--- config.mk ---
export PLATFORM = asap7
export DESIGN_NAME = he_op_sequencer
export DESIGN_NICKNAME = d
export VERILOG_FILES = /design/src/rtl/he_pkg.sv /design/src/rtl/he_cmd_fifo.sv /design/src/rtl/he_op_sequencer.sv
export SDC_FILE = /design/constraint.sdc
export NUM_CORES = 1
export LEC_CHECK = 0
export BUFFER_PORTS_ARGS = -buffer_cell BUFx2_ASAP7_75t_R
export CAP_MARGIN = 10
export CELL_PAD_IN_SITES_DETAIL_PLACEMENT = 1
export CELL_PAD_IN_SITES_GLOBAL_PLACEMENT = 2
export CORE_MARGIN = 1
export CORE_UTILIZATION = 36
export CORNER = WC
export DETAILED_ROUTE_END_ITERATION = 10
export PLACE_DENSITY_LB_ADDON = 0.2
export SLEW_MARGIN = 20
export SYNTH_ARGS = -nofsm -noshare
export SYNTH_HDL_FRONTEND = slang
export SYNTH_SLANG_ARGS = --single-unit
export TNS_END_PERCENT = 10
--- constraint.sdc ---
# times in ps, capacitances in fF
create_clock -name clk -period 725 [get_ports clk]
set_clock_uncertainty 5 [all_clocks]
set_input_delay 145 -clock clk [delete_from_list [all_inputs] [get_ports clk]]
set_output_delay 145 -clock clk [all_outputs]
set_load 3 [all_outputs]
--- src/rtl/he_pkg.sv ---
// Shared types for the homomorphic-op sequencer: opcodes, sequencer states
// and the per-opcode row count.
package he_pkg;

  typedef enum logic [1:0] {
    OP_ENCRYPT = 2'd0,
    OP_DECRYPT = 2'd1,
    OP_ADD     = 2'd2,
    OP_MULT    = 2'd3
  } he_opcode_t;

  typedef enum logic [1:0] {
    ST_IDLE  = 2'd0,
    ST_ISSUE = 2'd1,
    ST_WAIT  = 2'd2,
    ST_DONE  = 2'd3
  } seq_state_t;

  // Encrypt walks the public-key rows; every other op walks the n+1 rows of a ciphertext.
  function automatic int row_count(logic [1:0] opcode, int dimension, int big_n);
    if (opcode == OP_ENCRYPT) return big_n;
    return dimension + 1;
  endfunction

endpackage

--- src/rtl/he_cmd_fifo.sv ---
// Synchronous command FIFO with registered count; a push is dropped when full,
// even if a pop happens in the same cycle.
module he_cmd_fifo #(
  parameter int WIDTH = 22,
  parameter int DEPTH = 4
) (
  input  logic                       clk,
  input  logic                       rst,
  input  logic                       i_push,
  input  logic [WIDTH-1:0]           i_data,
  input  logic                       i_pop,
  output logic [WIDTH-1:0]           o_data,
  output logic                       o_full,
  output logic                       o_empty,
  output logic [$clog2(DEPTH):0]     o_count
);

  localparam int PW = $clog2(DEPTH);

  logic [WIDTH-1:0] r_mem [DEPTH];
  logic [PW-1:0]    r_wr_ptr;
  logic [PW-1:0]    r_rd_ptr;
  logic [PW:0]      r_count;
  logic             w_do_push;
  logic             w_do_pop;

  assign o_full    = (r_count == (PW+1)'(DEPTH));
  assign o_empty   = (r_count == '0);
  assign o_count   = r_count;
  assign o_data    = r_mem[r_rd_ptr];
  assign w_do_push = i_push && !o_full;
  assign w_do_pop  = i_pop && !o_empty;

  always_ff @(posedge clk) begin
    if (w_do_push) r_mem[r_wr_ptr] <= i_data;
  end

  always_ff @(posedge clk) begin
    if (rst) begin
      r_wr_ptr <= '0;
      r_rd_ptr <= '0;
      r_count  <= '0;
    end else begin
      if (w_do_push) r_wr_ptr <= r_wr_ptr + 1'b1;
      if (w_do_pop)  r_rd_ptr <= r_rd_ptr + 1'b1;
      if (w_do_push && !w_do_pop)      r_count <= r_count + 1'b1;
      else if (!w_do_push && w_do_pop) r_count <= r_count - 1'b1;
    end
  end

endmodule

--- src/rtl/he_op_sequencer.sv ---
// Command-queued HE op sequencer: walks each command's rows LANES per beat
// toward the engines. Define HE_SEQ_PERF_EN to build the busy/stall counters.
module he_op_sequencer
  import he_pkg::*;
#(
  parameter int ADDR_WIDTH = 10,
  parameter int DIMENSION  = 10,
  parameter int BIG_N      = 30,
  parameter int LANES      = 1,
  parameter int CMD_DEPTH  = 4,
  localparam int ROW_WIDTH =
    $clog2(((BIG_N > DIMENSION + 1) ? BIG_N : DIMENSION + 1) + 1)
) (
  input  logic                  clk,
  input  logic                  rst,
  input  logic                  cmd_valid,
  output logic                  cmd_ready,
  input  logic [1:0]            cmd_opcode,
  input  logic [ADDR_WIDTH-1:0] cmd_op1_base,
  input  logic [ADDR_WIDTH-1:0] cmd_op2_base,
  output logic                  issue_valid,
  input  logic                  issue_ready,
  output logic [1:0]            issue_opcode,
  output logic [ROW_WIDTH-1:0]  issue_row,
  output logic [ADDR_WIDTH-1:0] issue_op1_addr,
  output logic [ADDR_WIDTH-1:0] issue_op2_addr,
  output logic [LANES-1:0]      issue_lane_mask,
  output logic                  issue_first,
  output logic                  issue_last,
  input  logic                  dp_done,
  output logic                  op_done,
  output logic [1:0]            done_opcode,
  output logic                  busy,
  output logic                  protocol_err,
  output logic [31:0]           perf_busy_cycles,
  output logic [31:0]           perf_stall_cycles,
  output logic [1:0]            dbg_state
);

  localparam int CMD_W = 2 + 2 * ADDR_WIDTH;

  // Handshakes: a command is taken when cmd_valid && cmd_ready; a beat moves when
  // issue_valid && issue_ready, and the beat is held unchanged until then.
  seq_state_t              r_state;
  seq_state_t              w_next;
  logic [1:0]              r_opcode;
  logic [ADDR_WIDTH-1:0]   r_op1_base;
  logic [ADDR_WIDTH-1:0]   r_op2_base;
  logic [ROW_WIDTH-1:0]    r_row;
  logic [ROW_WIDTH-1:0]    r_rows;
  logic                    r_err;

  logic [CMD_W-1:0]        w_head;
  logic [1:0]              w_h_op;
  logic [ADDR_WIDTH-1:0]   w_h_op1;
  logic [ADDR_WIDTH-1:0]   w_h_op2;
  logic                    w_full;
  logic                    w_empty;
  logic [$clog2(CMD_DEPTH):0] w_count;
  logic                    w_pop;
  logic                    w_advance;
  logic                    w_issue;
  logic                    w_last;
  logic                    w_busy;
  logic [LANES-1:0]        w_mask;

  he_cmd_fifo #(.WIDTH(CMD_W), .DEPTH(CMD_DEPTH)) u_fifo (
    .clk     (clk),
    .rst     (rst),
    .i_push  (cmd_valid),
    .i_data  ({cmd_opcode, cmd_op1_base, cmd_op2_base}),
    .i_pop   (w_pop),
    .o_data  (w_head),
    .o_full  (w_full),
    .o_empty (w_empty),
    .o_count (w_count)
  );

  assign {w_h_op, w_h_op1, w_h_op2} = w_head;

  assign w_issue = (r_state == ST_ISSUE);
  assign w_last  = (32'(r_row) + 32'(LANES) >= 32'(r_rows));
  assign w_busy  = (r_state != ST_IDLE) || (w_count != '0);

  always_comb begin
    w_next    = r_state;
    w_pop     = 1'b0;
    w_advance = 1'b0;
    case (r_state)
      ST_IDLE:  if (!w_empty) begin
                  w_pop  = 1'b1;
                  w_next = ST_ISSUE;
                end
      ST_ISSUE: if (issue_ready) begin
                  if (w_last) w_next    = ST_WAIT;
                  else        w_advance = 1'b1;
                end
      ST_WAIT:  if (dp_done) w_next = ST_DONE;
      ST_DONE:  w_next = ST_IDLE;
      default:  w_next = ST_IDLE;
    endcase
  end

  always_ff @(posedge clk) begin
    if (rst) r_state <= ST_IDLE;
    else     r_state <= w_next;
  end

  always_ff @(posedge clk) begin
    if (rst) begin
      r_opcode   <= '0;
      r_op1_base <= '0;
      r_op2_base <= '0;
      r_row      <= '0;
      r_rows     <= '0;
      r_err      <= 1'b0;
    end else begin
      if (w_pop) begin
        r_opcode   <= w_h_op;
        r_op1_base <= w_h_op1;
        r_op2_base <= w_h_op2;
        r_row      <= '0;
        r_rows     <= ROW_WIDTH'(row_count(w_h_op, DIMENSION, BIG_N));
      end else if (w_advance) begin
        r_row <= ROW_WIDTH'(32'(r_row) + 32'(LANES));
      end
      // A completion outside WAIT has no command to retire; flag it until reset.
      if (dp_done && r_state != ST_WAIT) r_err <= 1'b1;
    end
  end

  always_comb begin
    w_mask = '0;
    for (int k = 0; k < LANES; k++)
      w_mask[k] = w_issue && (32'(r_row) + 32'(k) < 32'(r_rows));
  end

  assign cmd_ready       = !w_full;
  assign issue_valid     = w_issue;
  assign issue_opcode    = r_opcode;
  assign issue_row       = r_row;
  assign issue_op1_addr  = r_op1_base + ADDR_WIDTH'(r_row);
  assign issue_op2_addr  = r_op2_base + ADDR_WIDTH'(r_row);
  assign issue_lane_mask = w_mask;
  assign issue_first     = w_issue && (r_row == '0);
  assign issue_last      = w_issue && w_last;
  assign op_done         = (r_state == ST_DONE);
  assign done_opcode     = op_done ? r_opcode : 2'b00;
  assign busy            = w_busy;
  assign protocol_err    = r_err;
  assign dbg_state       = r_state;

`ifdef HE_SEQ_PERF_EN
  logic [31:0] r_perf_busy;
  logic [31:0] r_perf_stall;

  always_ff @(posedge clk) begin
    if (rst) begin
      r_perf_busy  <= '0;
      r_perf_stall <= '0;
    end else begin
      if (w_busy && r_perf_busy != '1) r_perf_busy <= r_perf_busy + 1'b1;
      if (w_issue && !issue_ready && r_perf_stall != '1)
        r_perf_stall <= r_perf_stall + 1'b1;
    end
  end

  assign perf_busy_cycles  = r_perf_busy;
  assign perf_stall_cycles = r_perf_stall;
`else
  assign perf_busy_cycles  = '0;
  assign perf_stall_cycles = '0;
`endif

endmodule
-- After elaboration in Yosys (flattened, before gate mapping)
Memory sizes are Yosys's and may differ from the RTL's. A register that Yosys moved wholly into a read port is not among the register bits.
Index checks and enable logic that the tools add are counted.
- flip-flop bits (word level): 42
- bits in latches: 0
- RAM bits: 88
- bits in read-only memories: 0
- input port bits: 27
- output and inout port bits: 103
- word-level logic and storage cells: 73
- memories kept: 1
- memory list (memory ; depth ; width ; read ports ; clocked after memory_dff ; wr ports ; RTL line ; text):
    u_fifo.r_mem ; 4 ; 22 ; 1 ; 1 ; 1 ; he_cmd_fifo.sv:20 ; logic [WIDTH-1:0] r_mem [DEPTH];
- add/subtract/negate cells: 7
- $mul: 0
- divide/modulo/power cells: 0
- $lt $le $gt $ge: 2
- equality and inequality tests: 9
- shift operators: 0
- muxes and demuxes: 22
- bitwise operators: 0
- reductions and logical operators: 22
- operators with widths (cell ; number):
    32-bit by 5-bit >= comparator with 1-bit output ; 1
    10-bit by 5-bit adder with 10-bit output ; 2
    2-bit two-way mux ; 7
    1-bit two-way mux ; 10
    5-bit two-way mux ; 2
    1-bit logical AND ; 8
    2-bit inequality test (second input constant) ; 4
    2-bit case mux with 4 select lines ; 1
    5-bit by 1-bit adder with 6-bit output (second input constant) ; 1
    3-bit two-way mux ; 2
    5-bit logical NOT ; 1
    5-bit less-than comparator ; 1
    2-bit by 1-bit adder with 2-bit output (second input constant) ; 2
    2-bit == test (second input constant) ; 2
    1-bit logical NOT ; 4
    2-bit logical NOT ; 2
    4-bit AND reduction ; 1
    2-bit nonzero test ; 2
    3-bit by 1-bit adder with 3-bit output (second input constant) ; 1
    3-bit == test (second input constant) ; 1
    3-bit logical NOT ; 1
    3-bit nonzero test ; 1
    3-bit by 1-bit subtractor with 3-bit output (second input constant) ; 1
    2-bit by 1-bit == test with 1-bit output (second input constant) ; 1
    other kinds (3) ; 3

-- Depth between registers and ports, before layout
- word-level depth: 7
- depth in mapped cells: 10
- depth with buffers taken out: 9

-- Modules after synthesis
A second synthesis with hierarchy kept.
- cells, all modules: 853
- area total of the unflattened synthesis: 103.955 µm²
- modules (own cells, without submodules) (module ; times used ; cells an instance ; area an instance (µm²) ; sequential area each (µm²)):
    he_cmd_fifo ; 1 ; 534 ; 67.520 ; 28.285
    he_op_sequencer ; 1 ; 319 ; 36.435 ; 9.623

-- Least setup slack after synthesis
OpenSTA, ideal clock, no wires.
- path type: register to output
- start: register r_row[0] (netlist: issue_row[0])
- end: output port issue_op1_addr[9]
- arrival time: 530.8 ps
- data required time: 575.0 ps
- path slack: 44.2 ps
- cell stages (with the launch flop): 11
- path buffers: 1
- cells stage by stage: DFFHQNx1 BUFx3 NOR2x1 FAx1 MAJx2 MAJx2 FAx1 INVx1 OR3x1 OR3x1 XNOR2x2
- word-level cells in the longest chain between the ends: 1
- ends and longest elaborated chain (what ; RTL line ; text):
    start, declared ; he_op_sequencer.sv:49 ; logic [ROW_WIDTH-1:0] r_row;
    start signal, assigned ; he_op_sequencer.sv:125 ; r_row <= ROW_WIDTH'(32'(r_row) + 32'(LANES));
    10-bit by 5-bit adder with 10-bit output ; he_op_sequencer.sv:142 ; assign issue_op1_addr = r_op1_base + ADDR_WIDTH'(r_row);
    end, declared ; he_op_sequencer.sv:25 ; output logic [ADDR_WIDTH-1:0] issue_op1_addr,
No other way between the ends.

-- Final worst setup path
- start: register r_row[1] (netlist: issue_row[1])
- end: output port issue_op1_addr[9]
Same word-level chain as after synthesis.

==> flow_metrics.tcl <==
set metrics [dict create \
    status "finished with violations" \
    violations "negative setup slack" \
    cts_tree "done" \
    grt_max_degree 55 \
    routabilityCongestion 0.529 \
    syn_area_per_cell_um2 0.120 \
    synthCells 802 \
    portBuffers 65 \
    path_class "register to output pin" \
    ys_warn_count 1 \
    via_per_inst 6.33 \
    synth-async-reset-ratio_pct 0 \
    firstDrtPassIters 4 \
    yosysTopAreaCellShare_pct 39.3 \
    ant_nets 0 \
    ys_seq_area_share_pct 39.3 \
    hold_buffers 0 \
    synth_compound_area_share_pct 20.6 \
    synthesis.area_um2 96.6 \
    hold_viol 0 \
    place_inst 926 \
    post-dp-hpwl_mm 1.36 \
    grt_usage_pct 6.91 \
    cap_violations 0 \
    area_delta_synth_final_pct 9.66 \
    synthSimpleGateAreaFrac_pct 19.9 \
    wl_per_cell_um 1.99 \
    relSlewSlack_pct 30.4 \
    critPathRequiredTime_ps 575 \
    tightest_slew_ps 223 \
    p_leak_uw 1.27 \
    cts.clk_slew.worst_paths_ps 22 \
    routed_wirelength_mm 1.92 \
    synth.distinct_cells 33 \
    gr-total-overflow 0 \
    synth_comb_area_leader "compound AO/OA/AOI/OAI gates" \
    rsz0062_at_grt "true" \
    drv_slew 0 \
    grt_pass1_wl_mm 3.02 \
    wl_m4_um 100 \
    r2r_cells 6 \
    die_h_um 18.4 \
    drt-initial-drc-count 146 \
    wl_m2_um 856 \
    start_util_pct 36.6 \
    post-route-drc-count 0 \
    crit_path_end_kind "output pin" \
    critPathLaunchType "register" \
    cp_max_fo 4 \
    worstSkewPairLatency_ps 123 \
    grt_pass1_vias 6117 \
    clock-sinks 130 \
    cts_buffer_depth 2 \
    wl_m3_um 878 \
    ys_ff_latch 130 \
    synth_top_cells_by_area "DFFHQNx1 (39%), BUFx2 (9.1%), NOR2x1 (8.6%), OA211x2 (8.6%), AO21x1 (8.4%)" \
    vias 6108 \
    arrival_ps 623 \
    numCtsBuffers 17 \
    vdd_drop_max_mv 2.32 \
    htreeDepth 4 \
    synthFlopType "DFFHQNx1" \
    power_uw 839 \
    setup_ws_ps -48.2 \
    fin_crit_sh_pct 107 \
    core.rowCount 60 \
    cts-root-buf "BUFx4" \
    dieArea_um2 338 \
    die_w_um 18.4 \
    worstHoldPathType "input pin to register" \
    whs_path_depth 2 \
    n_antenna_cell 0 \
    final_nets 865 \
    period_needed_ps 773 \
    max_freq_mhz 1290 \
    yosysTopAreaCell "DFFHQNx1" \
    synth_xor_area_share_pct 3.70 \
    drive_gt1_share_pct 30.7 \
    instances_no_fill 965 \
    core_region_area_um2 264 \
    io-pin-count 130 \
    synth_fa_ha_area_share_pct 1.46 \
    p_per_area_mw_per_mm2 7930 \
    setup_viol 5 \
]
-- registers in the layout, summed over array words and instances (netlist names), named ones only --
| register | flops |
|---|---|
| issue_opcode | 2 |
| issue_row | 5 |
| u_fifo.r_rd_ptr | 2 |
| r_op2_base | 10 |
| u_fifo.r_mem | 88 |
| r_op1_base | 10 |
| u_fifo.o_count | 3 |
| dbg_state | 2 |
| u_fifo.r_wr_ptr | 2 |
| r_rows | 3 |
| protocol_err | 1 |
-- final timing paths --
kind                      start                  to  slack (ps)
max                issue_row[1]   issue_op1_addr[9]         -48
min                         rst           r_rows[2]          41
max reg2reg   u_fifo.o_count[0]  u_fifo.r_mem[2][3]         218
min reg2reg  u_fifo.r_mem[1][1]  u_fifo.r_mem[1][1]          93
-- critical path: stages (launching register included) --
cell      delay, ps
DFFHQNx1         96
INVx3            23
FAx1             32
MAJx2            50
MAJx2            45
FAx1             38
INVx1            22
OR3x1            63
OR3x1            54
XNOR2x2          49
BUFx6f           27
-- area by class of cell --
type                       count  area, µm²
fill                        1651        158
multi-input combinational    442       44.1
sequential                   130       38.0
timing repair buffer          88       7.26
clock buffer                  28       6.07
inverter                      90       4.01
tap                          120       3.50
tie                           64       2.80
clock inverter                 3      0.219
-- power breakdown --
group	internal (µW)	total, µW	switching [µW]	leakage [µW]
sequential	282	332	50.1	0.387
clock	139	205	65.7	0.130
combinational	163	302	138	0.756
total	584	839	254	1.27
-- stage by stage --
stage	hold slack, ps	util (%)	TNS [ps]	cell area (µm²)	setup WS [ps]
after CTS	37.4	39.8	-222	105	-60.5
after global placement	91.7	37.2	0	98.2	34.1
after floorplan	89.6	-	0	99.3	44.2
after global routing	36.0	40.1	-296	106	-75.3
after detailed placement	92.3	37.3	0	98.4	25.1
final	41.1	40.1	-135	106	-48.2
-- placed cells by master, fill, tap and decap left out, types with 4 or more instances in the layout --
cell / Yosys / final
XNOR2x2: 17 / 17
BUFx2: 121 / 77
NAND2x1: 52 / 52
DFFHQNx1: 130 / 128
AO21x1: 93 / 93
BUFx3: 16 / 4
FAx1: 5 / 5
INVx1: 86 / 86
BUFx10: 0 / 19
OR2x2: 9 / 9
AND3x1: 9 / 9
OA211x2: 71 / 71
TIELOx1: 1 / 64
BUFx6f: 2 / 7
OR3x1: 32 / 32
AND2x2: 14 / 14
BUFx24: 0 / 4
NOR2x1: 95 / 95
OA21x2: 15 / 15
OAI21x1: 5 / 5
INVx3: 1 / 4
-- synthesized netlist by cell type, drive strengths merged (5+ instances only) --
library cell and n:
NOR2 95, OA21 15, AND2 14, BUF 139
AND3 10, INV 90, XNOR2 20, OA211 71
NAND2 52, OAI21 5, FA 5, OR3 32
OR2 9, DFFHQN 130, AO21 93
-- layer usage --
metal | up-vias | global-route usage [%]
M7 | - | 0
M6 | 0 | 0
M5 | 2 | 2.73
M4 | 82 | 2.12
M3 | 229 | 13.1
M2 | 3293 | 15.9
M1 | 2502 | -
-- what timing repair did --
item,CTS,global route
setup buffers,4,2
pin swaps,6,6
gates resized for setup,5,5
endpoints found under the setup margin,9,10
-- cells by family after synthesis --
| logic type | count (synthesis) |
|---|---|
| simple gates | 218 |
| other cells | 1 |
| flops | 130 |
| compound gates | 194 |
| buf+inv | 229 |
| xor+xnor | 22 |
| fa+ha+maj | 8 |
Power figures use the tool's default switching activity.
